### src/rtl/frame_cfg_pkg.sv
// rtl/frame_cfg_pkg.sv - shared types and header field layout for the frame config sequencer
package frame_cfg_pkg;

  typedef enum logic [2:0] {
    IDLE,
    DATA,
    CHECK,
    STROBE,
    GAP
  } state_e;

  localparam logic [3:0] OPC_FRAME_WRITE = 4'hA;

  localparam int HDR_OPC_HI = 31;
  localparam int HDR_OPC_LO = 28;
  localparam int HDR_COL_HI = 27;
  localparam int HDR_COL_LO = 20;
  localparam int HDR_FRM_HI = 19;
  localparam int HDR_FRM_LO = 12;

  // Only bits [31:12] of a header carry information.
  localparam int HDR_W       = HDR_OPC_HI - HDR_FRM_LO + 1;
  localparam int HDR_FIELD_W = HDR_COL_HI - HDR_COL_LO + 1;

  localparam int FRAMES_DONE_W = 16;

endpackage

### src/rtl/frame_hdr_decode.sv
// rtl/frame_hdr_decode.sv - header field extraction and range check
module frame_hdr_decode
  import frame_cfg_pkg::*;
#(
  parameter int NumColumns      = 16,
  parameter int MaxFramesPerCol = 20
) (
  input  logic [HDR_W-1:0]       hdr,
  output logic [HDR_FIELD_W-1:0] column,
  output logic [HDR_FIELD_W-1:0] frame,
  output logic                   valid
);

  logic [3:0] opcode;

  assign opcode = hdr[HDR_OPC_HI-HDR_FRM_LO : HDR_OPC_LO-HDR_FRM_LO];
  assign column = hdr[HDR_COL_HI-HDR_FRM_LO : HDR_COL_LO-HDR_FRM_LO];
  assign frame  = hdr[HDR_FRM_HI-HDR_FRM_LO : 0];

  assign valid = (opcode == OPC_FRAME_WRITE)
              && ({24'd0, column} < 32'(NumColumns))
              && ({24'd0, frame} < 32'(MaxFramesPerCol));

endmodule

### src/rtl/frame_config_sequencer.sv
// rtl/frame_config_sequencer.sv - sequences frame packets into row latch enables and a column frame strobe
// Define FRAME_CHECKSUM_EN to require a trailing XOR checksum word per packet.
module frame_config_sequencer
  import frame_cfg_pkg::*;
#(
  parameter int FrameBitsPerRow = 32,
  parameter int MaxFramesPerCol = 20,
  parameter int NumRows         = 16,
  parameter int NumColumns      = 16,
  parameter int ColBits         = 8
) (
  input  logic                       UserCLK,
  input  logic                       resetn,
  input  logic [FrameBitsPerRow-1:0] in_data,
  input  logic                       in_valid,
  output logic                       in_ready,
  output logic [FrameBitsPerRow-1:0] frame_data_o,
  output logic [NumRows-1:0]         row_we_o,
  output logic [ColBits-1:0]         col_sel_o,
  output logic [MaxFramesPerCol-1:0] frame_strobe_o,
  output logic                       busy,
  output logic                       cfg_error,
  output logic [FRAMES_DONE_W-1:0]   frames_done
);

  localparam int RowW = (NumRows > 1) ? $clog2(NumRows) : 1;

  state_e                 state;
  logic [RowW-1:0]        row_cnt;
  logic [HDR_FIELD_W-1:0] col_q;
  logic [HDR_FIELD_W-1:0] frm_q;
  logic [HDR_FIELD_W-1:0] hdr_col;
  logic [HDR_FIELD_W-1:0] hdr_frm;
  logic                   hdr_ok;
  logic                   xfer;
`ifdef FRAME_CHECKSUM_EN
  logic [FrameBitsPerRow-1:0] xor_acc;
`endif

  assign xfer = in_valid && in_ready;

  frame_hdr_decode #(
    .NumColumns      (NumColumns),
    .MaxFramesPerCol (MaxFramesPerCol)
  ) u_hdr_decode (
    .hdr    (in_data[HDR_OPC_HI:HDR_FRM_LO]),
    .column (hdr_col),
    .frame  (hdr_frm),
    .valid  (hdr_ok)
  );

  // in_ready and busy are registered alongside state so they track it exactly.
  always_ff @(posedge UserCLK) begin
    if (!resetn) begin
      state          <= IDLE;
      row_cnt        <= '0;
      col_q          <= '0;
      frm_q          <= '0;
      in_ready       <= 1'b0;
      frame_data_o   <= '0;
      row_we_o       <= '0;
      col_sel_o      <= '0;
      frame_strobe_o <= '0;
      busy           <= 1'b0;
      cfg_error      <= 1'b0;
      frames_done    <= '0;
`ifdef FRAME_CHECKSUM_EN
      xor_acc        <= '0;
`endif
    end else begin
      row_we_o       <= '0;
      frame_strobe_o <= '0;
      case (state)
        IDLE: begin
          in_ready <= 1'b1;
          busy     <= 1'b0;
          if (xfer) begin
            if (hdr_ok) begin
              col_q   <= hdr_col;
              frm_q   <= hdr_frm;
              row_cnt <= '0;
              state   <= DATA;
              busy    <= 1'b1;
`ifdef FRAME_CHECKSUM_EN
              xor_acc <= '0;
`endif
            end else begin
              cfg_error <= 1'b1;
            end
          end
        end
        DATA: begin
          if (xfer) begin
            frame_data_o <= in_data;
            row_we_o     <= NumRows'(1) << row_cnt;
            row_cnt      <= row_cnt + 1'b1;
`ifdef FRAME_CHECKSUM_EN
            xor_acc      <= xor_acc ^ in_data;
            if (row_cnt == RowW'(NumRows - 1)) begin
              state <= CHECK;
            end
`else
            if (row_cnt == RowW'(NumRows - 1)) begin
              state    <= STROBE;
              in_ready <= 1'b0;
            end
`endif
          end
        end
`ifdef FRAME_CHECKSUM_EN
        CHECK: begin
          if (xfer) begin
            in_ready <= 1'b0;
            if (in_data == xor_acc) begin
              state <= STROBE;
            end else begin
              // Rows stay loaded but are never committed.
              cfg_error <= 1'b1;
              state     <= GAP;
            end
          end
        end
`endif
        STROBE: begin
          col_sel_o      <= ColBits'(col_q);
          frame_strobe_o <= MaxFramesPerCol'(1) << frm_q;
          if (frames_done != '1) begin
            frames_done <= frames_done + 1'b1;
          end
          state <= GAP;
        end
        GAP: begin
          state    <= IDLE;
          in_ready <= 1'b1;
          busy     <= 1'b0;
        end
        default: begin
          state    <= IDLE;
          in_ready <= 1'b1;
          busy     <= 1'b0;
        end
      endcase
    end
  end

endmodule

### config.mk
export PLATFORM = asap7
export DESIGN_NAME = frame_config_sequencer
export DESIGN_NICKNAME = d
export VERILOG_FILES = /design/src/rtl/frame_cfg_pkg.sv /design/src/rtl/frame_hdr_decode.sv /design/src/rtl/frame_config_sequencer.sv
export SDC_FILE = /design/constraint.sdc
export NUM_CORES = 1
export LEC_CHECK = 0
export BUFFER_PORTS_ARGS = -buffer_cell BUFx2_ASAP7_75t_R
export CAP_MARGIN = 10
export CORE_AREA = 3 3 19 12.9
export CORNER = BC
export DETAILED_ROUTE_END_ITERATION = 10
export DIE_AREA = 0 0 22 15.9
export GPL_TIMING_DRIVEN = 1
export HOLD_SLACK_MARGIN = 10.0
export PLACE_DENSITY = 0.67
export SYNTH_ARGS = -nofsm -noshare
export SYNTH_HDL_FRONTEND = slang
export SYNTH_SLANG_ARGS = --single-unit
### constraint.sdc
# times in ps, capacitances in fF
create_clock -name UserCLK -period 230 [get_ports UserCLK]
set_input_delay 11.5 -clock UserCLK [delete_from_list [all_inputs] [get_ports UserCLK]]
set_output_delay 11.5 -clock UserCLK [all_outputs]
set_load 3 [all_outputs]
==> results of run 1 <==
state kept, by name, indices dropped and copies added (netlist names), 4 cells and up:
name and count:
frame_data_o 32, frame_strobe_o 20, frames_done 16, row_we_o 16, frm_q 8, row_cnt 4, col_sel_o 8, col_q 8
worst min path at each step:
stage                           start          endpoint  slack, ps  cells after the start
final                     in_data[14]  frame_data_o[14]         12                      5
after global routing      in_data[14]  frame_data_o[14]         11                      5
after CTS                 in_data[14]  frame_data_o[14]         11                      5
after detailed placement  in_data[25]  frame_data_o[25]         35                      2
after global placement    in_data[25]  frame_data_o[25]         35                      2
after floorplan           in_data[20]          col_q[0]         23                      1
cell families after synthesis:
family                 Yosys count
XOR/XNOR                         1
AO/OA/AOI/OAI                   86
flip-flops                     118
AND/OR/NAND/NOR                170
buffers and inverters          148
cell usage in the layout, fill, tap and decap left out, drive strengths merged:
cell type,count
NAND2,33
OR5,6
OA21,10
OAI21,3
OA31,1
NOR3,1
BUF,288
AO221,1
AND5,18
NOR2,15
XNOR2,1
CKINVDC,4
AND3,21
OR3,34
OR2,5
DFFHQN,118
OA211,56
AOI21,2
INV,123
AO21,9
OR4,9
AO32,1
AND2,19
AND4,9
AOI211,3
critical path: cells and delay by family, from the launching register on:
kind / cells / cell delay, ps
AO/OA/AOI/OAI: 1 / 21
buffers and inverters: 2 / 43
flip-flops: 1 / 46
AND/OR/NAND/NOR: 4 / 99
metal layers:
metal	GRT usage	vias to the layer above	share of wire
M5	0.02409	0	0.054
M6	0	0	0
M1	-	2254	-
M7	0	-	0
M3	0.1100	356	0.42
M4	0.04619	96	0.15
M2	0.1311	2904	0.37
report_power, final:
group | total (mW) | internal, mW | switching [mW] | leakage [nW]
registers | 0.776 | 0.775 | 0.000555 | 19.5
clock network | 1.07 | 0.678 | 0.392 | 5.92
logic | 0.0724 | 0.0403 | 0.0320 | 37.8
cell type report:
class,instances,area [um2]
fill,741,56.12
sequential,118,34.41
multi-input combinational,257,26.08
timing repair buffer,266,19.70
clock buffer,22,5.147
inverter,117,5.118
tap,70,2.041
clock inverter,10,1.925
repair_timing:
item	CTS	global route
hold buffers	120	0
setup endpoints to repair	0	0
hold endpoints to repair	49	0
stage by stage:
| stage | hold WS [ps] | worst slack, ps |
|---|---|---|
| floorplan | 22.58 | 15.59 |
| global placement | 35.01 | 18.26 |
| detailed placement | 35.31 | 14.33 |
| CTS | 10.55 | 13.16 |
| global route | 11.11 | 3.828 |
| finish | 11.55 | 11.34 |
==> results_dict.tcl, run 1 <==
set metrics [dict create \
    status "finished, final reports clean" \
    hold_viol 0 \
    async_flop_share 0 \
    yosysSeqAreaShare 0.5063 \
    utilization 0.6272 \
    synth_area_um2 67.96 \
    max_freq_ghz 4.573 \
    synth_top_area_cell "DFFHQNx1" \
    clk_pin_slew_ps 12 \
    vias_per_cell 6.523 \
    ys.flop_type "DFFHQNx1" \
    totalNegativeSetupSlack_ps 0 \
    cpPeakStageDelay_ps 46 \
    gr-usage-all-layers 0.06313 \
    nNetsFinal 812 \
    clockRootBuffer "BUFx4" \
    via_count 5610 \
    ys_ff_latch 118 \
    wl_m2_um 693 \
    wl_m3_um 777 \
    power_mw 1.918 \
    synth_comb_area_leader "simple AND/OR/NAND/NOR gates" \
    fp.dieH_um 15.90 \
    num_io_pins 130 \
    coreArea_um2 150.5 \
    worst_slew_pin_slew_ps 77.99 \
    clk_latency_ps 63 \
    r2r_end "frm_q[2]" \
    cp-end-kind "flop" \
    setup_violations 0 \
    ys_types 29 \
    post-route-drc-count 0 \
    drive_above_1_share 0.4987 \
    hold_path.class "in2reg" \
    period_share 0.9507 \
    m4WireLength_um 285 \
    r2r_cells 7 \
    cp_common_cell "NAND2x1" \
    synthTopCellsByCount "118 x DFFHQNx1, 117 x INVx1, 56 x OA211x2" \
    grt_max_degree 25 \
    core.rowCount 35 \
    first_global_vias 5274 \
    dieArea_um2 349.8 \
    cts_tree "done" \
    cts_htree_levels 4 \
    worst_setup_path_start_kind "flop" \
    leakage_nw 63.17 \
    final_cell_area_um2 94.42 \
    n_antenna_cell 0 \
    start_util 0.4514 \
    ir_worst_vdd_mv 9.631 \
    die_w_um 22 \
    crit_fanout 22 \
    synthSimpleGateAreaFrac 0.2354 \
    startpoint "state[2]" \
    synth_compound_area_frac 0.1461 \
    cts_resized 0 \
    gp_congestion 0.5368 \
    clk_path_buf_depth 2 \
    postCtsSetupRepairBufs 0 \
    numClockSinks 118 \
    min_period_ps 218.7 \
    drv_cap 0 \
    critical_path_class "reg2reg" \
    path_cells "NAND2x1 > OR3x1 > OR5x1 > BUFx3 > NAND2x1 > OA211x2 > BUFx2" \
    layoutNonFillerInstCount 860 \
    placed_cell_area_um2 78.60 \
    synthAdderAreaFrac 0 \
    cp_slowest_cell "DFFHQNx1" \
    yosysMostFrequentCell "DFFHQNx1" \
    syn_inst 523 \
    dr.first_iter.drc_count 193 \
    firstDrtPassIters 4 \
    areaGrowthSynthToFinish_pct 38.94 \
    rsz0062_at_grt "false" \
    synth.area.top_cells "DFFHQNx1 51%, OA211x2 9.6%, INVx1 7.5%" \
    finClkSkew_ps 5.241 \
    maxSlewViolCount 0 \
    io_buffers 129 \
    r2r_start "state[2]" \
    dpl.cell_count 708 \
    power_density_mw_per_mm2 20310 \
    syn-num-nets 558 \
    relSlewSlack 0.7563 \
    r2r_slack_ps 11 \
    syn_area_per_cell_um2 0.1299 \
    arrival_ps 271 \
    finalWirelength_um 1857 \
    grt_first_pass_wirelength_um 2783 \
    endpoint "frm_q[2]" \
    overflow 0 \
    cts_buffers 17 \
    synth-xor-area-share 0.002360 \
    dp_hpwl_um 1319 \
    drt.antenna.violating_nets 0 \
    yosys_warnings 1 \
    avgRoutedWirePerCell_um 2.159 \
    synth_top_area_frac 0.5063 \
    required_ps 283 \
]
Power figures use the tool's default switching activity.
==> run 2, diff against run 1 <==
- SETUP_SLACK_MARGIN: unset -> 20.0
- TNS_END_PERCENT: unset -> 10
==> run 2 against run 1 <==
Design area is 1.7% lower. Fmax grew 4.0%. Critical path type unchanged. Wire length down 0.43%. Core utilization fell by 1.0 points. Register-to-register slack improved by 8 ps.
==> results_dict.tcl, run 2 (synthesized netlist as in run 1, its figures left out) <==
set metrics [dict create \
    gp_congestion 0.5271 \
    hold_ws_ps 12.69 \
    io_buffers 129 \
    r2r_start "frames_done[4]" \
    rsz0062_at_grt "true" \
    worst_setup_path_start_kind "flop" \
    final_common_cell "BUFx2" \
    leakage_nw 61.81 \
    crit_fanout 7 \
    largestRegisters "frame_data_o: 32 flops, frame_strobe_o: 20 flops" \
    utilization 0.6168 \
    relSlewSlack 0.6931 \
    avgRoutedWirePerCell_um 2.165 \
    drt.antenna.violating_nets 0 \
    wl_m3_um 765 \
    clockRootBuffer "BUFx4" \
    path_delay_family "simple AND/OR/NAND/NOR gates" \
    areaGrowthSynthToFinish_pct 36.62 \
    hp-start "in_data[16]" \
    firstDrtPassIters 4 \
    drv_cap 0 \
    layoutNonFillerInstCount 854 \
    min_period_ps 210.3 \
    worst_slew_pin_slew_ps 98.22 \
    start_util 0.4514 \
    post-route-drc-count 0 \
    path_cells "OR5x2 > OR3x1 > OR5x1 > OR3x1 > AND3x2" \
    finClkSkew_ps 3.562 \
    startpoint "frames_done[4]" \
    required_ps 286 \
    clk_path_buf_depth 2 \
    status "finished, final reports clean" \
    vias_per_cell 6.526 \
    cts_buffers 17 \
    setup_violations 0 \
    die_w_um 22 \
    totalNegativeSetupSlack_ps 0 \
    cp_num_buf_inv 0 \
    final_cell_mix "245 x BUFx2, 117 x INVx1, 117 x DFFHQNx1, 56 x OA211x2, 32 x NAND2x1" \
    nNetsFinal 806 \
    fp.dieH_um 15.90 \
    clk_pin_slew_ps 12 \
    n_antenna_cell 0 \
    grt_first_pass_wirelength_um 2775 \
    r2r_cells 5 \
    grt_max_degree 35 \
    largest_reg_flops 32 \
    drive_above_1_share 0.4987 \
    gr-usage-all-layers 0.06306 \
    via_count 5573 \
    finalWirelength_um 1849 \
    maxSlewViolCount 0 \
    first_global_vias 5181 \
    overflow 0 \
    dp_hpwl_um 1298 \
    whs_path_depth 5 \
    m4WireLength_um 294 \
    power_density_mw_per_mm2 19260 \
    numClockSinks 118 \
    hold_path.class "in2reg" \
    dieArea_um2 349.8 \
    r2r_slack_ps 20 \
    top_register "frame_data_o" \
    cts_htree_levels 4 \
    ir_worst_vdd_mv 8.492 \
    r2r_end "frames_done[14]" \
    cp_slowest_cell "OR5x2" \
    coreArea_um2 150.5 \
    arrival_ps 266 \
    core.rowCount 35 \
    max_freq_ghz 4.756 \
    num_io_pins 130 \
    nFillCells 749 \
    dpl.cell_count 706 \
    critical_path_class "reg2reg" \
    period_share 0.9143 \
    dr.first_iter.drc_count 167 \
    cts_tree "done" \
    cpPeakStageDelay_ps 51 \
    hold_viol 0 \
    cp-end-kind "flop" \
    cp_common_cell "OR3x1" \
    clk_latency_ps 62 \
    wl_m2_um 671 \
    min_to "frm_q[4]" \
]
run 2: cell count changes in the layout (fill, tap and decap cells not counted), moves of 2 or more:
cell          before  now
INVx3              1    3
BUFx3             16   13
BUFx2            249  245
CKINVDCx5p33       3    1
INVx6              2    5
BUFx24             3    1
run 2: repair_timing:
item	4_1_cts	5_1_grt
setup buffers	0	0
endpoints found under the hold margin	52	0
resized for setup	1	1
hold buffers	116	0
setup endpoints to repair	3	32
pin swaps	0	0
run 2: power breakdown:
| group | switching, mW | internal [mW] |
|---|---|---|
| Clock | 0.396 | 0.542 |
| Sequential | 0.000575 | 0.775 |
| Combinational | 0.0326 | 0.0420 |
| Total | 0.429 | 1.36 |
run 2: metal layers:
metal,GRT usage,share of wire
M2,0.1268,0.36
M3,0.1099,0.41
M4,0.04885,0.16
M5,0.02617,0.063
M6,0,0
M7,0,0
run 2: how the worst max path moves through the flow:
stage / end / depth (start not counted) / slack, ps
after floorplan: frames_done[14] / 7 / 16
after global placement: frames_done[14] / 5 / 19
after detailed placement: frames_done[9] / 6 / 14
after CTS: frames_done[14] / 5 / 20
after global routing: frame_data_o[18] / 6 / 14
final: frames_done[14] / 5 / 20
run 2: area by class of cell:
type	instances	area [um2]	share of cell area
clock buffers	19	4.039	0.04350
repair buffers	260	19.29	0.2078
multi-input cells	257	26.16	0.2817
inverters	117	5.118	0.05512
flip-flops and latches	118	34.42	0.3708
clock inverters	13	1.779	0.01916
well taps	70	2.041	0.02198
run 2: metrics by stage:
step | setup WS [ps] | total power [mW] | cell area [um2]
after floorplan | 16.46 | 0.8193 | 67.97
after global placement | 18.51 | 0.8383 | 78.50
after detailed placement | 14.48 | 0.8385 | 78.50
after CTS | 20.48 | 1.793 | 92.79
after global routing | 13.92 | 1.824 | 92.85
final | 19.72 | 1.788 | 92.85
run 2: worst min-delay path, cell delays in order:
cell	delay (ps)
BUFx2	10
BUFx2	12
BUFx2	14
BUFx2	15
OA211x2	21
==> run 3, diff against run 2 <==
- clock period: 230 -> 270 ps (I/O delays scaled with it)
==> run 3 against run 2 <==
Core utilization is 0.42 points lower. Global-route usage is 0.22 points lower. Worst setup slack better by 20 ps. Highest routed layer unchanged.
==> results_dict.tcl, run 3 (synthesized netlist as in run 1, its figures left out) <==
set metrics [dict create \
    dieArea_um2 349.8 \
    r2r_start "state[2]" \
    numClockSinks 118 \
    p_sw_mw 0.3621 \
    crit_fanout 22 \
    largest_reg_flops 32 \
    utilization 0.6126 \
    drive_above_1_share 0.4857 \
    power_frac_comb 0.037 \
    p_int_mw 1.199 \
    rsz0062_at_grt "false" \
    first_global_vias 5020 \
    largestRegisters "frame_data_o: 32 flops, frame_strobe_o: 20 flops" \
    relSlewSlack 0.7458 \
    n_antenna_cell 0 \
    clk_path_buf_depth 2 \
    top_layer "M5" \
    seq_power_share 0.423 \
    sw_frac_of_total 0.2320 \
    finalWirelength_um 1806 \
    grt_max_degree 37 \
    cpPeakStageDelay_ps 46 \
    p_clk_frac 0.539 \
    min_to "frame_data_o[17]" \
    wl_m3_um 731 \
    wl_m2_um 645 \
    cp_slowest_cell "DFFHQNx1" \
    cts_htree_levels 4 \
    leakage_nw 60.49 \
    finClkSkew_ps 3.828 \
    m4WireLength_um 319 \
    avgRoutedWirePerCell_um 2.150 \
    setup_violations 0 \
    drv_cap 0 \
    cp_num_buf_inv 2 \
    top_register "frame_data_o" \
    firstDrtPassIters 4 \
    hold_viol 0 \
    max_freq_ghz 4.345 \
    fp.dieH_um 15.90 \
    start_util 0.4514 \
    die_w_um 22 \
    power_mw 1.561 \
    worst_slew_pin_slew_ps 81.34 \
    dp_hpwl_um 1326 \
    coreArea_um2 150.5 \
    required_ps 322 \
    path_cells "NAND2x1 > OR3x1 > OR5x1 > BUFx3 > NAND2x1 > OA211x2 > BUFx2" \
    maxSlewViolCount 0 \
    setup_ws_ps 39.88 \
    cp_common_cell "NAND2x1" \
    whs_path_depth 5 \
    areaGrowthSynthToFinish_pct 35.70 \
    totalNegativeSetupSlack_ps 0 \
    critical_path_class "reg2reg" \
    cts_buffers 17 \
    core.rowCount 35 \
    path_delay_family "simple AND/OR/NAND/NOR gates" \
    dp_slack_ps 41.18 \
    clk_pin_slew_ps 12 \
    grt_first_pass_wirelength_um 2684 \
    ir_worst_vdd_mv 6.044 \
    drt.antenna.violating_nets 0 \
    final_common_cell "BUFx2" \
    r2r_cells 7 \
    hp-start "in_data[17]" \
    clk_latency_ps 62 \
    num_io_pins 130 \
    power_density_mw_per_mm2 16930 \
    gp_congestion 0.5437 \
    period_share 0.8523 \
    clockRootBuffer "BUFx4" \
    post-route-drc-count 0 \
    cp-end-kind "flop" \
    vias_per_cell 6.598 \
    dr.first_iter.drc_count 150 \
    gr-usage-all-layers 0.06082 \
    r2r_slack_ps 40 \
    status "finished, final reports clean" \
    r2r_end "col_q[3]" \
    io_buffers 129 \
    hold_path.class "in2reg" \
    overflow 0 \
    final_cell_mix "239 x BUFx2, 118 x DFFHQNx1, 117 x INVx1, 56 x OA211x2, 33 x NAND2x1" \
    cts_resized 0 \
    nNetsFinal 792 \
    worst_setup_path_start_kind "flop" \
    arrival_ps 282 \
    min_period_ps 230.1 \
    via_count 5542 \
    cts_tree "done" \
]
[run 3: final cells by class]
type,count,area (um2)
fillers,749,58.32
flip-flops and latches,118,34.41
repair buffers,246,18.04
clock inverters,12,2.056
inverters,117,5.118
multi-input cells,257,26.08
well taps,70,2.041
clock buffers,20,4.476
[run 3: timing repair]
item                       4_1_cts  5_1_grt
setup buffers                    0        0
setup endpoints to repair        0        0
hold buffers                   108        2
hold endpoints to repair        58        2
[run 3: worst max-delay path by stage]
stage,end,slack (ps),cells after the start,start
2_1_floorplan,frames_done[14],56,7,frames_done[0]
3_3_place_gp,frames_done[14],44,5,frames_done[0]
3_5_place_dp,col_q[6],41,6,state[2]
4_1_cts,col_q[3],42,7,state[2]
6_report,col_q[3],40,7,state[2]
5_1_grt,frm_q[2],34,7,state[2]
[run 3: power by group through the flow]
stage	clock network, mW	logic [mW]	registers [mW]
floorplan	0	0.0164	0.682
global placement	0	0.0312	0.682
detailed placement	0	0.0314	0.682
CTS	0.847	0.0567	0.661
global route	0.871	0.0603	0.660
finish	0.842	0.0580	0.661
[run 3: through the flow]
step	hold slack [ps]	std cells	instance area [um2]
floorplan	24.58	523	67.96
global placement	37.00	698	77.67
detailed placement	37.52	698	77.67
CTS	10.03	838	92.07
global route	10.14	840	92.22
finish	11.63	840	92.22
[run 3: routing by layer]
metal | global-route usage | up-vias
M5 | 0.02432 | 0
M4 | 0.05128 | 81
M6 | 0 | 0
M1 | - | 2214
M3 | 0.1021 | 406
M2 | 0.1238 | 2841
M7 | 0 | -
[run 3: worst min-delay path: cells and delay by family]
kind,cells,cell delay (ps)
buffers and inverters,4,50
AOI/OAI and AO/OA,1,21
